Note: the PDK is modified. The flow below ran on ASAP7 with modified .lib files, in which the cells' delays, pin capacitances and power were randomly rescaled. The results are therefore not those of the original ASAP7. The other PDK files (.lef, .gds, wire RC) are unchanged.

==> src/rtl/bit_count_pkg.sv <==
// -----------------------------------------------------------------------------
// bit_count_pkg
// Shared types and helpers for the bit_count_param block.
//   bc_state_t : controller state (IDLE, COUNT, DONE)
//   POP_MAX_W  : widest slice the popcount helper accepts
//   popcount() : number of set bits in a (zero-extended) slice
// -----------------------------------------------------------------------------
package bit_count_pkg;

    typedef enum logic [1:0] {
        IDLE  = 2'd0,
        COUNT = 2'd1,
        DONE  = 2'd2
    } bc_state_t;

    localparam int unsigned POP_MAX_W = 64;

    // Callers zero-extend their STEP-bit slice to POP_MAX_W bits.
    function automatic int unsigned popcount(input logic [POP_MAX_W-1:0] v);
        int unsigned c;
        c = 0;
        for (int i = 0; i < POP_MAX_W; i++) begin
            c = c + {31'd0, v[i]};
        end
        return c;
    endfunction

endpackage

==> src/rtl/bit_count_datapath.sv <==
// -----------------------------------------------------------------------------
// bit_count_datapath
// Working shift register A plus the result accumulator.
//   clk, reset_n   : clock, asynchronous active-low reset
//   i_load         : capture i_load_value into A and clear the result
//   i_enable       : one counting step (ignored once A is zero)
//   i_load_value   : operand already inverted for zero-count mode
//   o_a_zero       : A holds no set bits
//   o_result       : accumulated count
// -----------------------------------------------------------------------------
module bit_count_datapath
    import bit_count_pkg::*;
#(
    parameter int unsigned WIDTH = 8,
    parameter int unsigned STEP  = 1,
    parameter int unsigned CNT_W = $clog2(WIDTH + 1)
) (
    input  logic             clk,
    input  logic             reset_n,
    input  logic             i_load,
    input  logic             i_enable,
    input  logic [WIDTH-1:0] i_load_value,
    output logic             o_a_zero,
    output logic [CNT_W-1:0] o_result
);

    logic [WIDTH-1:0] r_a;
    logic [CNT_W-1:0] r_result;
    logic [CNT_W-1:0] w_step_cnt;

    // Set bits in the low STEP bits of A, widened to the accumulator width.
    assign w_step_cnt = CNT_W'(popcount(POP_MAX_W'(r_a[STEP-1:0])));
    assign o_a_zero   = (r_a == '0);
    assign o_result   = r_result;

    always_ff @(posedge clk or negedge reset_n) begin
        if (!reset_n) begin
            r_a      <= '0;
            r_result <= '0;
        end else if (i_load) begin
            r_a      <= i_load_value;
            r_result <= '0;
        end else if (i_enable && !o_a_zero) begin
            // Max total is WIDTH, which always fits in CNT_W bits.
            r_result <= r_result + w_step_cnt;
            r_a      <= r_a >> STEP;
        end
    end

endmodule

==> src/rtl/bit_count_param.sv <==
// -----------------------------------------------------------------------------
// bit_count_param
// Counts the 1s (mode=0) or 0s (mode=1) of a WIDTH-bit word, STEP bits per
// clock, stopping early once no set bits remain in the working register.
//   clk, reset_n : clock, asynchronous active-low reset
//   start        : level request, sampled in IDLE and DONE
//   mode         : 0 = count ones, 1 = count zeros (sampled at load)
//   data         : operand (sampled at load)
//   result       : count, valid while done=1, held until the next load
//   busy         : high in COUNT
//   done         : high in DONE
//   o_dbg_state  : current controller state (bc_state_t encoding)
// Handshake: start is a level; a load happens on the first edge that sees
// start=1 in IDLE. done stays high until start is seen low, so one start
// level yields exactly one operation.
// Optional macro BIT_COUNT_SYNC_EN: start passes through a 2-flop
// synchroniser first, adding 2 cycles to every start-relative latency.
// -----------------------------------------------------------------------------
module bit_count_param
    import bit_count_pkg::*;
#(
    parameter int unsigned WIDTH = 8,
    parameter int unsigned STEP  = 1,
    parameter int unsigned CNT_W = $clog2(WIDTH + 1)
) (
    input  logic             clk,
    input  logic             reset_n,
    input  logic             start,
    input  logic             mode,
    input  logic [WIDTH-1:0] data,
    output logic [CNT_W-1:0] result,
    output logic             busy,
    output logic             done,
    output logic [1:0]       o_dbg_state
);

    generate
        if ((STEP == 0) || (WIDTH % STEP != 0) || (STEP > POP_MAX_W)) begin : g_bad_step
            $error("bit_count_param: STEP must be nonzero, divide WIDTH and not exceed POP_MAX_W");
        end
    endgenerate

    bc_state_t r_state;
    logic      w_start;
    logic      w_load;
    logic      w_enable;
    logic      w_a_zero;

`ifdef BIT_COUNT_SYNC_EN
    // start may come straight from a switch: two flops before the FSM.
    logic [1:0] r_start_sync;

    always_ff @(posedge clk or negedge reset_n) begin
        if (!reset_n) begin
            r_start_sync <= 2'b00;
        end else begin
            r_start_sync <= {r_start_sync[0], start};
        end
    end

    assign w_start = r_start_sync[1];
`else
    assign w_start = start;
`endif

    assign w_load      = (r_state == IDLE) && w_start;
    assign w_enable    = (r_state == COUNT);
    assign busy        = (r_state == COUNT);
    assign done        = (r_state == DONE);
    assign o_dbg_state = r_state;

    always_ff @(posedge clk or negedge reset_n) begin
        if (!reset_n) begin
            r_state <= IDLE;
        end else begin
            case (r_state)
                IDLE:    if (w_start)  r_state <= COUNT;
                COUNT:   if (w_a_zero) r_state <= DONE;
                DONE:    if (!w_start) r_state <= IDLE;
                default: r_state <= IDLE;
            endcase
        end
    end

    bit_count_datapath #(
        .WIDTH (WIDTH),
        .STEP  (STEP),
        .CNT_W (CNT_W)
    ) u_datapath (
        .clk          (clk),
        .reset_n      (reset_n),
        .i_load       (w_load),
        .i_enable     (w_enable),
        .i_load_value (mode ? ~data : data),
        .o_a_zero     (w_a_zero),
        .o_result     (result)
    );

endmodule

==> config.mk <==
export PLATFORM = asap7
export DESIGN_NAME = bit_count_param
export DESIGN_NICKNAME = d
export VERILOG_FILES = /design/src/rtl/bit_count_pkg.sv /design/src/rtl/bit_count_datapath.sv /design/src/rtl/bit_count_param.sv
export SDC_FILE = /design/constraint.sdc
export NUM_CORES = 1
export LEC_CHECK = 0
export BUFFER_PORTS_ARGS = -buffer_cell BUFx2_ASAP7_75t_R
export CAP_MARGIN = 40
export CORE_UTILIZATION = 54
export CORNER = TC
export DETAILED_ROUTE_END_ITERATION = 10
export PLACE_DENSITY = 0.8
export SYNTH_ARGS = -nofsm -noshare
export SYNTH_HDL_FRONTEND = slang
export SYNTH_HIERARCHICAL = 1
export SYNTH_MINIMUM_KEEP_SIZE = 0
export SYNTH_SLANG_ARGS = --single-unit
export TC_NLDM_LIB_FILES = /design/modified/asap7sc7p5t_AO_RVT_TT_nldm_211120.lib /design/modified/asap7sc7p5t_INVBUF_RVT_TT_nldm_220122.lib /design/modified/asap7sc7p5t_OA_RVT_TT_nldm_211120.lib /design/modified/asap7sc7p5t_SIMPLE_RVT_TT_nldm_211120.lib /design/modified/asap7sc7p5t_SEQ_RVT_TT_nldm_220123.lib
==> constraint.sdc <==
# times in ps, capacitances in fF
create_clock -name clk -period 275 [get_ports clk]
set_input_delay 55 -clock clk [delete_from_list [all_inputs] [get_ports clk]]
set_output_delay 55 -clock clk [all_outputs]
set_load 2 [all_outputs]
==> asap7_excerpts/config.mk <==
# Some lines of asap7/config.mk
# The design's config.mk overrides what is set with ?=.
export DONT_USE_CELLS          = *x1p*_ASAP7* *xp*_ASAP7*
export DONT_USE_CELLS          += SDF* ICG*
export IO_PLACER_H             ?= M4
export IO_PLACER_V             ?= M5
export MIN_ROUTING_LAYER       ?= M2
export MIN_CLK_ROUTING_LAYER   ?= M4
export MAX_ROUTING_LAYER       ?= M7
==> asap7_excerpts/tech.lef <==
# Some lines of asap7/lef/asap7_tech_1x_201209.lef
LAYER M1
  TYPE ROUTING ;
  DIRECTION VERTICAL ;
  PITCH 0.036 ;
  WIDTH 0.018 ;
END M1
LAYER M2
  TYPE ROUTING ;
  DIRECTION HORIZONTAL ;
  WIDTH 0.018 ;
  PITCH 0.045 0.036 ;
END M2
LAYER M3
  TYPE ROUTING ;
  DIRECTION VERTICAL ;
  PITCH 0.036 ;
  WIDTH 0.018 ;
END M3
LAYER M4
  TYPE ROUTING ;
  DIRECTION HORIZONTAL ;
  PITCH 0.048 ;
  WIDTH 0.024 ;
END M4
LAYER M5
  TYPE ROUTING ;
  DIRECTION VERTICAL ;
  PITCH 0.048 ;
  WIDTH 0.024 ;
END M5
LAYER M6
  TYPE ROUTING ;
  DIRECTION HORIZONTAL ;
  PITCH 0.064 ;
  WIDTH 0.032 ;
END M6
LAYER M7
  TYPE ROUTING ;
  DIRECTION VERTICAL ;
  PITCH 0.064 ;
  WIDTH 0.032 ;
  TYPE ROUTING ;
  DIRECTION VERTICAL ;
END M7
# Some lines of asap7/lef/asap7sc7p5t_28_R_1x_220121a.lef
SITE asap7sc7p5t
  CLASS CORE ;
  SIZE 0.054 BY 0.270 ;
END asap7sc7p5t
==> asap7_excerpts/setRC.tcl <==
# Some lines of asap7/setRC.tcl
# Resistance in kohm and capacitance in fF, per um of wire. Final timing uses extracted values instead.
set_layer_rc -layer M2 -resistance 4.62311E-02 -capacitance 1.84542E-01
set_layer_rc -layer M3 -resistance 3.63251E-02 -capacitance 1.53955E-01
set_layer_rc -layer M4 -resistance 2.03083E-02 -capacitance 1.89434E-01
set_layer_rc -layer M5 -resistance 1.93005E-02 -capacitance 1.71593E-01
set_layer_rc -layer M6 -resistance 1.18619E-02 -capacitance 1.76146E-01
set_layer_rc -layer M7 -resistance 1.25311E-02 -capacitance 1.47030E-01
set_wire_rc -signal -resistance 3.23151E-02 -capacitance 1.73323E-01
set_wire_rc -clock -resistance 5.13971E-02 -capacitance 1.44549E-01
==> asap7_excerpts/modified/cells.lib <==
/* modified .lib (not the original values) */
/* An excerpt, not the whole library; the values are the modified ones that the flow read. Cells:
   for some kinds of gate, the type with the most instances after synthesis of the first run. Some
   cells of the worst setup path after layout of the first run are included. Some of that path's
   arcs have their delay table, with only the index points near the path's slews and loads. The
   other tables are samples, cut to their first index points. Units and nominal conditions, the same
   in each file, are given once. Other cells, attributes and tables are omitted. */
/* /design/modified/asap7sc7p5t_AO_RVT_TT_nldm_211120.lib (modified) */
library (asap7sc7p5t_AO_RVT_TT_nldm_211120) {
  delay_model : table_lookup;
  capacitive_load_unit (1,ff);
  leakage_power_unit : "1pW";
  time_unit : "1ps";
  voltage_unit : "1V";
  nom_voltage : 0.7;
  lu_table_template (delay_template_7x7_x1) {
    variable_1 : input_net_transition;
    variable_2 : total_output_net_capacitance;
  }
  cell (AO21x2_ASAP7_75t_R) {
    area : 0.10206;
    leakage_power () {
      value : 420.473;
    }
    pin (Y) {
      direction : output;
      function : "(A1 * A2) + (B)";
      timing () {
        related_pin : "A1";
        timing_sense : positive_unate;
        timing_type : combinational;
        cell_rise (delay_template_7x7_x1) {
          index_1 ("5, 10, 20");
          index_2 ("1.44, 2.88");
          values ( \
            "17.0387, 20.113", \
            "18.0013, 21.0701", \
            "19.8726, 22.9261" \
          );
        }
      }
    }
    pin (A1) {
      direction : input;
      capacitance : 0.500705;
    }
    pin (A2) {
      direction : input;
      capacitance : 0.51462;
    }
    pin (B) {
      direction : input;
      capacitance : 0.515201;
    }
  }
}
/* /design/modified/asap7sc7p5t_INVBUF_RVT_TT_nldm_220122.lib (modified) */
library (asap7sc7p5t_INVBUF_RVT_TT_nldm_211120) {
  lu_table_template (delay_template_7x7_x1) {
    variable_1 : input_net_transition;
    variable_2 : total_output_net_capacitance;
  }
  cell (BUFx2_ASAP7_75t_R) {
    area : 0.0729;
    pin (Y) {
      direction : output;
      function : "A";
      timing () {
        related_pin : "A";
        timing_sense : positive_unate;
        timing_type : combinational;
        cell_rise (delay_template_7x7_x1) {
          index_1 ("20, 40, 80");
          index_2 ("1.44, 2.88");
          values ( \
            "27.0934, 31.1283", \
            "33.7075, 37.8688", \
            "42.6701, 46.9554" \
          );
        }
      }
    }
    pin (A) {
      direction : input;
      capacitance : 0.641135;
    }
  }
  cell (BUFx6f_ASAP7_75t_R) {
    area : 0.1458;
    leakage_power () {
      value : 581.166;
    }
    pin (Y) {
      direction : output;
      function : "A";
    }
    pin (A) {
      direction : input;
      capacitance : 1.44344;
    }
  }
  cell (INVx1_ASAP7_75t_R) {
    area : 0.04374;
    leakage_power () {
      value : 120.735;
    }
    pin (Y) {
      direction : output;
      function : "!A";
    }
    pin (A) {
      direction : input;
      capacitance : 0.663323;
    }
  }
  cell (INVx4_ASAP7_75t_R) {
    area : 0.08748;
    pin (Y) {
      direction : output;
      function : "!A";
      timing () {
        related_pin : "A";
        timing_sense : negative_unate;
        timing_type : combinational;
        cell_rise (delay_template_7x7_x1) {
          index_1 ("20, 40, 80");
          index_2 ("2.88, 5.76");
          values ( \
            "11.4758, 15.3981", \
            "15.413, 20.8127", \
            "20.7369, 28.1373" \
          );
        }
      }
    }
    pin (A) {
      direction : input;
      capacitance : 2.5;
    }
  }
}
/* /design/modified/asap7sc7p5t_OA_RVT_TT_nldm_211120.lib (modified) */
library (asap7sc7p5t_OA_RVT_TT_nldm_211120) {
  lu_table_template (delay_template_7x7_x1) {
    variable_1 : input_net_transition;
    variable_2 : total_output_net_capacitance;
  }
  power_lut_template (power_template_7x7_x1) {
    variable_1 : input_transition_time;
    variable_2 : total_output_net_capacitance;
  }
  cell (OA211x2_ASAP7_75t_R) {
    area : 0.11664;
    leakage_power () {
      value : 199.642;
    }
    pin (Y) {
      direction : output;
      function : "(A1 * B * C) + (A2 * B * C)";
      timing () {
        related_pin : "A1";
        timing_sense : positive_unate;
        timing_type : combinational;
        cell_rise (delay_template_7x7_x1) {
          index_1 ("5, 10");
          index_2 ("1.44, 2.88");
          values ( \
            "27.6122, 32.0065", \
            "29.0911, 33.4909" \
          );
        }
      }
      internal_power () {
        related_pin : "C";
        when : "(!A1 * A2 * B)";
        rise_power (power_template_7x7_x1) {
          index_1 ("5, 10");
          index_2 ("1.44, 2.88");
          values ( \
            "0.195223, 0.201635", \
            "0.193178, 0.199735" \
          );
        }
      }
    }
    pin (A1) {
      direction : input;
      capacitance : 0.468568;
    }
    pin (A2) {
      direction : input;
      capacitance : 0.496232;
    }
    pin (B) {
      direction : input;
      capacitance : 0.37806;
    }
    pin (C) {
      direction : input;
      capacitance : 0.388276;
    }
  }
}
/* /design/modified/asap7sc7p5t_SIMPLE_RVT_TT_nldm_211120.lib (modified) */
library (asap7sc7p5t_SIMPLE_RVT_TT_nldm_211120) {
  lu_table_template (delay_template_7x7_x1) {
    variable_1 : input_net_transition;
    variable_2 : total_output_net_capacitance;
  }
  power_lut_template (power_template_7x7_x1) {
    variable_1 : input_transition_time;
    variable_2 : total_output_net_capacitance;
  }
  cell (AND2x6_ASAP7_75t_R) {
    area : 0.17496;
    pin (Y) {
      direction : output;
      function : "(A * B)";
      timing () {
        related_pin : "B";
        timing_sense : positive_unate;
        timing_type : combinational;
        cell_rise (delay_template_7x7_x1) {
          index_1 ("5, 10, 20");
          index_2 ("11.52, 23.04");
          values ( \
            "28.1684, 36.4069", \
            "29.6502, 37.885", \
            "32.8595, 41.1379" \
          );
        }
      }
    }
    pin (A) {
      direction : input;
      capacitance : 0.930994;
    }
    pin (B) {
      direction : input;
      capacitance : 0.897366;
    }
  }
  cell (AND3x1_ASAP7_75t_R) {
    area : 0.08748;
    leakage_power () {
      value : 248.877;
    }
    pin (Y) {
      direction : output;
      function : "(A * B * C)";
    }
    pin (A) {
      direction : input;
      capacitance : 0.536677;
    }
    pin (B) {
      direction : input;
      capacitance : 0.503244;
    }
    pin (C) {
      direction : input;
      capacitance : 0.502584;
    }
  }
  cell (NAND2x1_ASAP7_75t_R) {
    area : 0.08748;
    leakage_power () {
      value : 128.642;
    }
    pin (Y) {
      direction : output;
      function : "(!A) + (!B)";
      timing () {
        related_pin : "A";
        timing_sense : negative_unate;
        timing_type : combinational;
        cell_rise (delay_template_7x7_x1) {
          index_1 ("5, 10, 20");
          index_2 ("0.72, 1.44, 2.88");
          values ( \
            "10.2733, 13.2079, 18.9316", \
            "11.9716, 15.0025, 20.707", \
            "15.5932, 18.567, 24.3422" \
          );
        }
      }
    }
    pin (A) {
      direction : input;
      capacitance : 1.0991;
    }
    pin (B) {
      direction : input;
      capacitance : 1.09927;
    }
  }
  cell (NOR2x1_ASAP7_75t_R) {
    area : 0.08748;
    leakage_power () {
      value : 108.323;
    }
    pin (Y) {
      direction : output;
      function : "(!A * !B)";
      timing () {
        related_pin : "A";
        timing_sense : negative_unate;
        timing_type : combinational;
        cell_rise (delay_template_7x7_x1) {
          index_1 ("5, 10, 20");
          index_2 ("0.72, 1.44");
          values ( \
            "6.7422, 8.78036", \
            "7.83449, 9.88874", \
            "9.56874, 11.8546" \
          );
        }
      }
    }
    pin (A) {
      direction : input;
      capacitance : 0.991346;
    }
    pin (B) {
      direction : input;
      capacitance : 1.00701;
    }
  }
  cell (OR4x1_ASAP7_75t_R) {
    area : 0.10206;
    leakage_power () {
      value : 111.034;
    }
    pin (Y) {
      direction : output;
      function : "(A) + (B) + (C) + (D)";
      timing () {
        related_pin : "A";
        timing_sense : positive_unate;
        timing_type : combinational;
        cell_rise (delay_template_7x7_x1) {
          index_1 ("5, 10, 20");
          index_2 ("0.72, 1.44");
          values ( \
            "11.8769, 14.5747", \
            "13.3684, 16.0535", \
            "15.9335, 18.6202" \
          );
        }
      }
    }
    pin (A) {
      direction : input;
      capacitance : 0.560404;
    }
    pin (B) {
      direction : input;
      capacitance : 0.518744;
    }
    pin (C) {
      direction : input;
      capacitance : 0.51491;
    }
    pin (D) {
      direction : input;
      capacitance : 0.533198;
    }
  }
  cell (TIEHIx1_ASAP7_75t_R) {
    area : 0.04374;
    leakage_power () {
      value : 2.20085;
    }
    pin (H) {
      direction : output;
      function : "1";
    }
  }
  cell (XOR2x2_ASAP7_75t_R) {
    area : 0.16038;
    leakage_power () {
      value : 308.691;
    }
    pin (Y) {
      direction : output;
      function : "(A * !B) + (!A * B)";
      timing () {
        related_pin : "A";
        timing_sense : positive_unate;
        timing_type : combinational;
        when : "!B";
        cell_rise (delay_template_7x7_x1) {
          index_1 ("5, 10");
          index_2 ("1.44, 2.88");
          values ( \
            "23.0693, 26.9818", \
            "24.2774, 28.1872" \
          );
        }
      }
      internal_power () {
        related_pin : "B";
        when : "!A";
        rise_power (power_template_7x7_x1) {
          index_1 ("5, 10, 20");
          index_2 ("1.44, 2.88");
          values ( \
            "0.219845, 0.226721", \
            "0.216734, 0.223989", \
            "0.213639, 0.2201" \
          );
        }
      }
    }
    pin (A) {
      direction : input;
      capacitance : 0.874795;
    }
    pin (B) {
      direction : input;
      capacitance : 0.923429;
    }
  }
}
/* /design/modified/asap7sc7p5t_SEQ_RVT_TT_nldm_220123.lib (modified) */
library (asap7sc7p5t_SEQ_RVT_TT_nldm_220123) {
  lu_table_template (delay_template_7x7) {
    variable_1 : input_net_transition;
    variable_2 : total_output_net_capacitance;
  }
  power_lut_template (passive_power_template_7x1) {
    variable_1 : input_transition_time;
  }
  cell (DFFASRHQNx1_ASAP7_75t_R) {
    area : 0.37908;
    leakage_power () {
      value : 554.026;
    }
    pin (QN) {
      direction : output;
      function : "IQN";
      timing () {
        related_pin : "CLK";
        timing_sense : non_unate;
        timing_type : rising_edge;
        cell_fall (delay_template_7x7) {
          index_1 ("10, 20, 40");
          index_2 ("2.88, 5.76");
          values ( \
            "61.3614, 73.3133", \
            "64.3525, 76.3066", \
            "69.3968, 81.3544" \
          );
        }
      }
    }
    pin (CLK) {
      direction : input;
      capacitance : 0.398093;
      internal_power () {
        when : "(!D * !RESETN * !SETN * !QN)";
        rise_power (passive_power_template_7x1) {
          index_1 ("5, 10, 20");
          values ( \
            "0.339108, 0.335417, 0.32922" \
          );
        }
      }
    }
    pin (D) {
      direction : input;
      capacitance : 0.483044;
    }
    pin (RESETN) {
      direction : input;
      capacitance : 0.636219;
    }
    pin (SETN) {
      direction : input;
      capacitance : 0.928327;
    }
    ff (IQN,IQNN) {
      clear : "!SETN";
      clocked_on : "CLK";
      next_state : "!D";
      preset : "!RESETN";
    }
  }
}
The following results are with the modified .lib, not the original.
## Word level (Yosys, flattened, before mapping)

Index checks and enable logic that the tools add are counted.

- Bits in registers: 14
- Output and inout bits: 8

- Add/sub/neg operators: 1
- Eq/ne operators: 5
- Muxes and demuxes: 9
- Bitwise operators: 1
- Reduce and logical (&&, ||, !) cells: 7

Operators with widths:

| cell | number |
|---|---|
| $mux W8 | 3 |
| $logic_not A8 Y1 | 1 |
| $mux W4 | 2 |
| $not A8 Y8 | 1 |
| $mux W2 | 3 |
| $ne A2 B2 Y1 const B | 3 |
| $pmux W2 S3 | 1 |
| $add A4 B1 Y4 | 1 |
| $reduce_and A3 Y1 | 1 |
| $eq A2 B1 Y1 const B | 1 |
| $eq A2 B2 Y1 const B | 1 |
| $logic_and A1 B1 Y1 | 2 |
| $logic_not A2 Y1 | 1 |
| $reduce_bool A2 Y1 | 1 |
| $logic_not A1 Y1 | 1 |

## Logic depth before layout (Yosys ltp)

Gate-level depths: netlist of the first run.

- Depth in word-level cells: 5
- Depth in mapped cells: 6
- Gate-level depth less buffers: 5

## Cells and area by module

The synthesis of the first run kept the hierarchy.

Modules (own cells, without submodules):

| module | times used | cells an instance | area each (µm²) | sequential area each (µm²) |
|---|---|---|---|---|
| bit_count_datapath | 1 | 67 | 9.594 | 4.549 |
| bit_count_param | 1 | 21 | 3.047 | 0.758 |

## Worst setup path before layout of the first run

Ideal clock, no wire load.

- Path kind: register -> register
- Start: reg r_state[0], in the netlist o_dbg_state[0]
- End: reg u_datapath.r_a[0]
- Setup time: 7.2 ps
- Arrival time: 223.0 ps
- Data required time: 267.8 ps
- Setup slack: 44.8 ps
- Cell stages (with the launch flop): 6
- Path buffers: 1
- Clock period less this slack: 230.2 ps
- Path through: DFFASRHQNx1 -> AND3x1 -> INVx3 -> BUFx6f -> OA211x2 -> AO21x2

- Longest elaborated chain between the ends: 3
- Elaborated cells between the ends (all ways): 6

Ends and longest elaborated chain:

| item | line | source |
|---|---|---|
| start: declaration | bit_count_param.sv:43 | `bc_state_t r_state;` |
| start signal: assignment | bit_count_param.sv:74 | `r_state <= IDLE;` |
| start signal: assignment | bit_count_param.sv:77 | `IDLE: if (w_start) r_state <= COUNT;` |
| start signal: assignment | bit_count_param.sv:78 | `COUNT: if (w_a_zero) r_state <= DONE;` |
| $logic_not A2 Y1 (*) | bit_count_param.sv:66 | `assign w_load = (r_state == IDLE) && w_start;` |
| $logic_and A1 B1 Y1 (*) | bit_count_param.sv:66 |  |
| via w_load | bit_count_param.sv:45 | `logic w_load;` |
| $mux W8 or $reduce_bool A2 Y1 (tied branches) | -- |  |
| end signal: assignment | bit_count_datapath.sv:41 | `r_a <= i_load_value;` |
| end signal: assignment | bit_count_datapath.sv:46 | `r_a <= r_a >> STEP;` |
| end: declaration | bit_count_datapath.sv:27 | `logic [WIDTH-1:0] r_a;` |

The timed path passes the listed nets; every way through them passes the cells marked *.
A chain may end at the register's enable or synchronous reset.

## Worst setup path in the final report of the first run

- Start: reg r_state[0], in the netlist o_dbg_state[0]
- End: out busy

- Longest elaborated chain between the ends: 1

Ends and longest elaborated chain:

| item | line | source |
|---|---|---|
| $eq A2 B1 Y1 | bit_count_param.sv:68 | `assign busy = (r_state == COUNT);` |
| end: declaration | bit_count_param.sv:32 | `output logic busy,` |

No other way between the ends.

## Cells and area after synthesis of the first run, for the excerpt's cell types

Cells by type:

| cell type | number | area (µm²) |
|---|---|---|
| DFFASRHQNx1 | 14 | 5.307 |
| INVx1 | 12 | 0.525 |
| XOR2x2 | 8 | 1.283 |
| NAND2x1 | 8 | 0.700 |
| OA211x2 | 7 | 0.816 |
| AO21x2 | 7 | 0.714 |
| AND3x1 | 4 | 0.350 |
| NOR2x1 | 3 | 0.262 |
| BUFx6f | 2 | 0.292 |
| OR4x1 | 2 | 0.204 |
| TIEHIx1 | 2 | 0.087 |
| INVx4 | 1 | 0.087 |
| other types (15) | 18 | 2.012 |
| total | 88 | 12.641 |

## Cell delays on the worst setup path of the routed design of the first run

Loads are pin plus wire capacitance. Wire resistance can move a delay away from a plain table lookup.

- Path kind: register -> output
- Launch clock arrival: 53.5 ps

Arcs:

| cell type | timing arc | edge in and out | input wire delay (ps) | input transition (ps) | output load (fF) | arc delay (ps) |
|---|---|---|---|---|---|---|
| DFFASRHQNx1 | CLK -> QN | rise -> fall | 0.0 | 30.4 | 4.63 | 74.1 |
| INVx4 | A -> Y | fall -> rise | 0.3 | 46.3 | 1.63 | 13.8 |
| AND2x6 | B -> Y | rise -> rise | 0.1 | 15.0 | 17.14 | 33.6 |
| BUFx2 | A -> Y | rise -> rise | 1.4 | 34.5 | 2.18 | 33.9 |

- Arrival time: 210.8 ps
- Data required time: 220.0 ps
- Setup slack: 9.2 ps

The following results are with the modified .lib, not the original.
==> Implementation_results.wiki, run 1 <==
{| class="wikitable"
! Metric !! Value
|-
| Outcome || finished, final reports clean
|-
| I/O pin cnt || 20
|-
| Cell count after synthesis || roughly 90
|-
| Total core area || around 22 µm²
|-
| Via density || about 5.3
|-
| Hold crit path type || in -> async
|-
| Horizontal extent of the die || about 6.8 µm
|-
| Routed length on M4 || about 24 µm
|-
| Final period util || 96.7%
|-
| Prevailing post-synth register cell || DFFASRHQNx1
|-
| Clock Skew || 4.35 ps
|-
| Path type of the worst setup path || reg -> out
|-
| Transition time at the pin with the least slew margin || roughly 67 ps
|-
| TritonCTS buffer count || 3
|-
| Ratio of total power to cell area || 23200 mW/mm²
|-
| Cell at the root of the clock tree || BUFx2
|-
| Setup repair after global routing missed its margin || no
|-
| H-tree depth reported by CTS || 1
|-
| Sequential share of power || between 40% and 50%
|-
| Total gr overflow || 0
|-
| Number of standard cells in the final layout excluding fillers || around 160
|-
| Maximum frequency from static timing analysis || roughly 3800 MHz
|-
| Count of input and output buffers || 19
|-
| CP arrival || 211 ps
|-
| Cell count after placement || 150
|-
| Overall global routing resource usage || 6.54%
|-
| TritonCTS clock tree || built
|-
| Required time of the critical path || between 200 and 250 ps
|-
| First-pass GRT wire length || 352 µm
|-
| Worst max-slew margin expressed relative to the limit || 79.0%
|-
| Commonest non-fill, non-tap cell in the layout || BUFx2
|-
| Insertion delay to the later sink of the worst-skew pair || 54 ps
|-
| Via count || approximately 830
|-
| Number of distinct library cells after synthesis || 27
|-
| Cell Int Power || about 0.24 mW
|-
| Mapped cell area || approximately 13 µm²
|-
| Switching pwr || between 0.1 and 0.15 mW
|-
| Die H || just under 7 µm
|-
| Avg Inst Size Synth || about 0.14 µm²
|-
| Number of DRC violations after detailed routing || 0
|-
| Number of endpoints with negative hold slack in the final report || 0
|-
| Area enclosed by the die boundary || 46.8 µm²
|-
| Highest-count cells in the layout ignoring fill and taps || BUFx2 (22), DFFASRHQNx1 (14), TIEHIx1 (14)
|-
| Number of inserted diodes || 0
|-
| Clock Power Share || 9.2%
|-
| Wire length on M2 || ~63 µm
|-
| Maximum number of pins on one net before global-route repair || 21
|-
| Worst vdd rail ir drop || ~0.009 V
|-
| WL/cell || 1.33 µm
|-
| Placed inst area || 15.0 µm²
|-
| Max-cap check violation count || 0
|-
| Iteration count of the initial detailed-routing pass || 2
|-
| Wire length on M3 || between 100 and 150 µm
|-
| Syn-to-layout area delta || 22.8%
|-
| Final-report max-slew violation count || 0
|-
| Routability Congestion || 0.467
|-
| Estimated wirelength of the detail-placed design || approximately 170 µm
|-
| Leakage power || 18.3 nW
|-
| Proportion of total power due to net switching || between 30% and 40%
|-
| Period minus WS final || 266 ps
|-
| Startpoint kind of the worst setup timing path || flip-flop
|-
| Largest fanout of any net on the critical path || 20
|-
| CTS Buffer Depth || 2
|-
| Category of the worst setup path capture point || output port
|-
| Total wirelength of the detailed-routed design || 207 µm
|-
| Yosys warning total || 33
|-
| Count of nets after finishing || between 100 and 150
|-
| Async set-reset flop share out of synthesis || 100%
|-
| Combinational share of power || between 40% and 50%
|-
| Antenna-violating nets left || 0
|-
| Yosys reg bits || 14
|-
| Ratio of cells with drive above 1 in the final layout || 45.9%
|-
| Post-route setup TNS || 0 ps
|-
| Starting density of the core || between 50% and 60%
|-
| Standard-cell row count || 17
|-
| Proportion of synthesized chip area in sequential cells || about two fifths
|-
| Clock-pin slew on the worst setup and hold paths || about 30 ps
|-
| Final setup violation count || 0
|-
| Number of global-route vias before repair || 840
|-
| Post-layout instance area || ~16 µm²
|-
| Detailed Route Iter0 Violations || 40
|-
| Total clock sinks || 14
|}
-- repair_timing --
item                       CTS  global route
setup endpoints to repair    0             1
gates resized for setup      0             1
setup buffers                0             2
hold buffers                 0             0
hold endpoints to repair     0             0
-- sequential cells by signal (all words and copies together), names as in the netlist --
signal	flops
o_dbg_state	2
u_datapath/o_result	4
u_datapath/r_a	8
-- per-layer routing --
metal / track usage (%) / up-vias / part of all wire [%]
M6: 0 / 0 / 0
M1: - / 341 / -
M5: 4.29 / 0 / 5.8
M3: 13.1 / 41 / 51
M7: 0 / - / 0
M2: 11.7 / 436 / 30
M4: 3.24 / 16 / 12
-- kinds of logic (layout without fill, tap and decap cells) --
group	count (synthesis)	after routing	share of synthesized area, %
flops	14	14	42.0
compound gates	22	22	19.3
buf+inv	19	41	11.0
other cells	2	14	0.692
xor+xnor	8	8	10.1
simple gates	23	23	17.0
-- synth_stat cells, types with 2 or more instances --
cell / number / share of area [%]
DFFASRHQNx1: 14 / 42
OR4x1: 2 / 1.6
AND3x1: 4 / 2.8
INVx1: 12 / 4.2
NOR2x1: 3 / 2.1
OAI21x1: 2 / 1.8
AO21x2: 7 / 5.7
OA211x2: 7 / 6.5
TIEHIx1: 2 / 0.69
NAND2x1: 8 / 5.5
BUFx6f: 2 / 2.3
XOR2x2: 8 / 10
AND2x2: 2 / 1.4
AO21x1: 2 / 1.4
-- final timing paths --
| check | from | endpoint | slack [ps] | depth (start not counted) |
|---|---|---|---|---|
| max | o_dbg_state[0]$_DFFE_PN0P_ | busy | 9 | 3 |
| min reg2reg | u_datapath/o_result[2]$_DFFE_PN0P_ | u_datapath/o_result[2]$_DFFE_PN0P_ | 51 | 1 |
| min in group clk | start | o_dbg_state[1]$_DFFE_PN0P_ | 38 | 3 |
| min | reset_n | u_datapath/r_a[3]$_DFFE_PN0P_ | 8 | 1 |
| max in group asynchronous | reset_n | u_datapath/o_result[2]$_DFFE_PN0P_ | 247 | 1 |
| max reg2reg | o_dbg_state[0]$_DFFE_PN0P_ | u_datapath/r_a[0]$_DFFE_PN0P_ | 45 | 5 |
-- final cells by class --
type	count	area (µm²)
fill	136	6.53
multi-input combinational	53	5.89
sequential	14	5.31
timing repair buffer	22	1.65
tap	34	0.991
inverter	15	0.744
tie	14	0.612
clock buffer	4	0.335
-- power groups by stage --
stage	Sequential, mW	Combinational [mW]	Clock (mW)
after global routing	0.153	0.184	0.0350
after global placement	0.153	0.168	0
after detailed placement	0.154	0.171	0
final	0.151	0.175	0.0329
after floorplan	0.150	0.159	0
after CTS	0.152	0.171	0.0327
-- stage by stage --
step	setup WS, ps	util (%)	power [mW]	hold WS, ps
3_5_place_dp	62.9	67.9	0.325	53.3
4_1_cts	0.685	69.5	0.356	8.67
2_1_floorplan	44.8	-	0.309	36.2
6_report	9.21	70.4	0.360	8.44
5_1_grt	1.67	70.4	0.373	7.22
3_3_place_gp	65.4	67.9	0.321	52.5
-- critical path: stages (launching register included) --
cell and delay [ps]:
DFFASRHQNx1 74, INVx4 14, AND2x6 34, BUFx2 34
No activity file was read; power rests on OpenSTA's default activity.
==> run 2: changes to the inputs <==
--- a/config.mk
+++ b/config.mk
@@ -7,10 +7,10 @@
 export LEC_CHECK = 0
 export BUFFER_PORTS_ARGS = -buffer_cell BUFx2_ASAP7_75t_R
 export CAP_MARGIN = 40
-export CORE_UTILIZATION = 54
+export CORE_UTILIZATION = 50
 export CORNER = TC
 export DETAILED_ROUTE_END_ITERATION = 10
-export PLACE_DENSITY = 0.8
+export PLACE_DENSITY = 0.75
 export SYNTH_ARGS = -nofsm -noshare
 export SYNTH_HDL_FRONTEND = slang
 export SYNTH_HIERARCHICAL = 1
The following results are with the modified .lib, not the original.
==> run 2 against run 1 <==
Compared with the run above: sequential power hardly changed; register-to-register slack improved by 7 ps; worst hold slack improved by 2.1 ps; clock skew shrank 1.1 ps; design area decreased by 1.1%; sequential cell count is the same; routed wire length fell by 5.3%; maximum frequency grew 2.2%.
==> Implementation_results.wiki, run 2 (synthesis results as in run 1) <==
{| class="wikitable"
! Metric !! Value
|-
| Logic depth of the worst path, buffers included || 3 (unchanged)
|-
| Clock-pin slew on the worst setup and hold paths || 26 ps (-4 ps)
|-
| Total clock sinks || 14 (unchanged)
|-
| Final design utilization || 63.6% (-6.8 points)
|-
| H-tree depth reported by CTS || 1 (unchanged)
|-
| WL/cell || 1.26 µm (-5.3%)
|-
| Worst-case reg-to-reg path depth || 5 (unchanged)
|-
| Number of endpoints with negative hold slack in the final report || 0 (unchanged)
|-
| Insertion delay to the later sink of the worst-skew pair || 51 ps (-3 ps)
|-
| Iteration count of the initial detailed-routing pass || 2 (unchanged)
|-
| Number of DRC violations after detailed routing || 0 (unchanged)
|-
| Number of inserted diodes || 0 (unchanged)
|-
| CP arrival || 205 ps (-6 ps)
|-
| Total core area || 24.1 µm² (+9.5%)
|-
| CP max stage cell || DFFASRHQNx1
|-
| Final period util || 94.6% (-2.1 points)
|-
| Count of nets after finishing || 134 (-0.74%)
|-
| CTS Buffer Depth || 2 (unchanged)
|-
| Wire length on M3 || 99 µm (-5.7%)
|-
| Pre-CTS setup slack || 63.3 ps (+0.382 ps)
|-
| Hold crit path type || in -> async
|-
| Overall global routing resource usage || 5.29% (-1.3 points)
|-
| Estimated wirelength of the detail-placed design || 158 µm (-5.0%)
|-
| Maximum frequency from static timing analysis || 3840 MHz (+2.2%)
|-
| Area enclosed by the die boundary || 49.4 µm² (+5.6%)
|-
| Clock Skew || 3.22 ps (-1.13 ps)
|-
| Largest fanout of any net on the critical path || 20 (unchanged)
|-
| Max-cap check violation count || 0 (unchanged)
|-
| Cell at the root of the clock tree || BUFx2
|-
| Die H || 7.03 µm (+2.8%)
|-
| Wire length on M2 || 71 µm (+13%)
|-
| Period minus WS final || 260 ps (-5.69 ps)
|-
| Worst max-slew margin expressed relative to the limit || 79.6% (+0.60 points)
|-
| Final setup violation count || 0 (unchanged)
|-
| Total wirelength of the detailed-routed design || 196 µm (-5.3%)
|-
| Worst setup slack after layout || 14.9 ps (+5.69 ps)
|-
| Via count || 842 (+0.96%)
|-
| Maximum number of pins on one net before global-route repair || 21 (unchanged)
|-
| Horizontal extent of the die || 7.03 µm (+2.8%)
|-
| I/O pin cnt || 20 (unchanged)
|-
| Startpoint kind of the worst setup timing path || flip-flop
|-
| TritonCTS clock tree || built
|-
| Cell family with most CP delay || flip-flops
|-
| Number of flip-flops under the largest register name || 8 (unchanged)
|-
| Ratio of cells with drive above 1 in the final layout || 45.0% (-0.90 points)
|-
| Routability Congestion || 0.463 (-0.94%)
|-
| Number of global-route vias before repair || 796 (-5.2%)
|-
| First-pass GRT wire length || 326 µm (-7.4%)
|-
| TritonCTS buffer count || 3 (unchanged)
|-
| Required time of the critical path || 220 ps (about the same)
|-
| Starting density of the core || 52.4% (-4.9 points)
|-
| Path type of the worst setup path || reg -> out
|-
| Post-route setup TNS || 0 ps (unchanged)
|-
| Combined buffer and inverter count along the critical path || 2 (unchanged)
|-
| Category of the worst setup path capture point || output port
|-
| Highest-count cells in the layout ignoring fill and taps || BUFx2 (22), DFFASRHQNx1 (14), TIEHIx1 (14)
|-
| Leakage power || 17.7 nW (-3.2%)
|-
| Worst vdd rail ir drop || 0.0101 V (+14%)
|-
| Register with the most flip-flops || u_datapath/r_a
|-
| Count of input and output buffers || 19 (unchanged)
|-
| Syn-to-layout area delta || 21.5%
|-
| Series of cell instances along the critical path || INVx4 > AND2x4 > BUFx2
|-
| Ratio of total power to cell area || 22600 mW/mm² (-2.3%)
|-
| Peak per-stage delay on the critical path || 68 ps (-6 ps)
|-
| Transition time at the pin with the least slew margin || 65.2 ps (-1.91 ps)
|-
| Routed length on M4 || 17 µm (-29%)
|-
| Setup repair after global routing missed its margin || no
|-
| Via density || 5.40 (+0.96%)
|-
| Detailed Route Iter0 Violations || 23 (-43%)
|-
| Standard-cell row count || 18 (+1)
|-
| Total gr overflow || 0 (unchanged)
|-
| Outcome || finished, final reports clean
|-
| Final-report max-slew violation count || 0 (unchanged)
|-
| Antenna-violating nets left || 0 (unchanged)
|-
| Commonest non-fill, non-tap cell in the layout || BUFx2
|}
[run 2: changes by cell type in the layout (fill, tap and decap cells not counted)]
| cell | change |
|---|---|
| BUFx3 | -1 |
| BUFx5 | -1 |
| AND2x4 | +1 |
| AND2x6 | -1 |
[run 2: routing by layer]
layer  vias to the layer above  track usage (%)  share of wire [%]
M1                         338                -                  -
M2                         454             10.2                 36
M3                          39             10.9                 51
M4                          11             2.36                8.7
M5                           0             2.50                3.6
M6                           0                0                  0
M7                           -                0                  0
[run 2: layout make-up]
type,instances,area [µm²]
clock buffers,3,0.219
fillers,145,8.79
inverters,15,0.744
multi-input cells,53,5.86
flip-flops and latches,14,5.31
well taps,36,1.05
tie cells,14,0.612
repair buffers,21,1.56
[run 2: power breakdown]
part | switching (mW) | internal (mW) | leakage (nW) | total [mW]
Clock | 0.0165 | 0.00829 | 0.291 | 0.0248
Sequential | 0.0276 | 0.122 | 4.61 | 0.150
Combinational | 0.0732 | 0.0996 | 12.8 | 0.173
[run 2: worst paths after layout]
| path | slack, ps | to | start |
|---|---|---|---|
| max | 15 | busy | o_dbg_state[0]$_DFFE_PN0P_ |
| min | 11 | u_datapath/o_result[2]$_DFFE_PN0P_ | reset_n |
| max reg2reg | 51 | u_datapath/r_a[0]$_DFFE_PN0P_ | o_dbg_state[0]$_DFFE_PN0P_ |
| min reg2reg | 52 | u_datapath/o_result[2]$_DFFE_PN0P_ | u_datapath/o_result[2]$_DFFE_PN0P_ |
| max in group asynchronous | 245 | u_datapath/r_a[4]$_DFFE_PN0P_ | reset_n |
| min in group clk | 42 | o_dbg_state[1]$_DFFE_PN0P_ | start |
[run 2: repair_timing]
| action | 4_1_cts | 5_1_grt |
|---|---|---|
| endpoints found under the hold margin | 0 | 0 |
| endpoints found under the setup margin | 0 | 1 |
| resized for setup | 0 | 0 |
| hold buffers | 0 | 0 |
| setup buffers | 0 | 1 |
[run 2: through the flow]
| step | power [mW] | hold slack (ps) | area (µm²) | instances |
|---|---|---|---|---|
| global route | 0.361 | 9.72 | 15.4 | 156 |
| detailed placement | 0.324 | 54.0 | 15.0 | 152 |
| global placement | 0.321 | 53.0 | 15.0 | 152 |
| floorplan | 0.309 | 36.2 | 13.2 | 100 |
| finish | 0.347 | 10.6 | 15.4 | 156 |
| CTS | 0.347 | 10.9 | 15.3 | 155 |
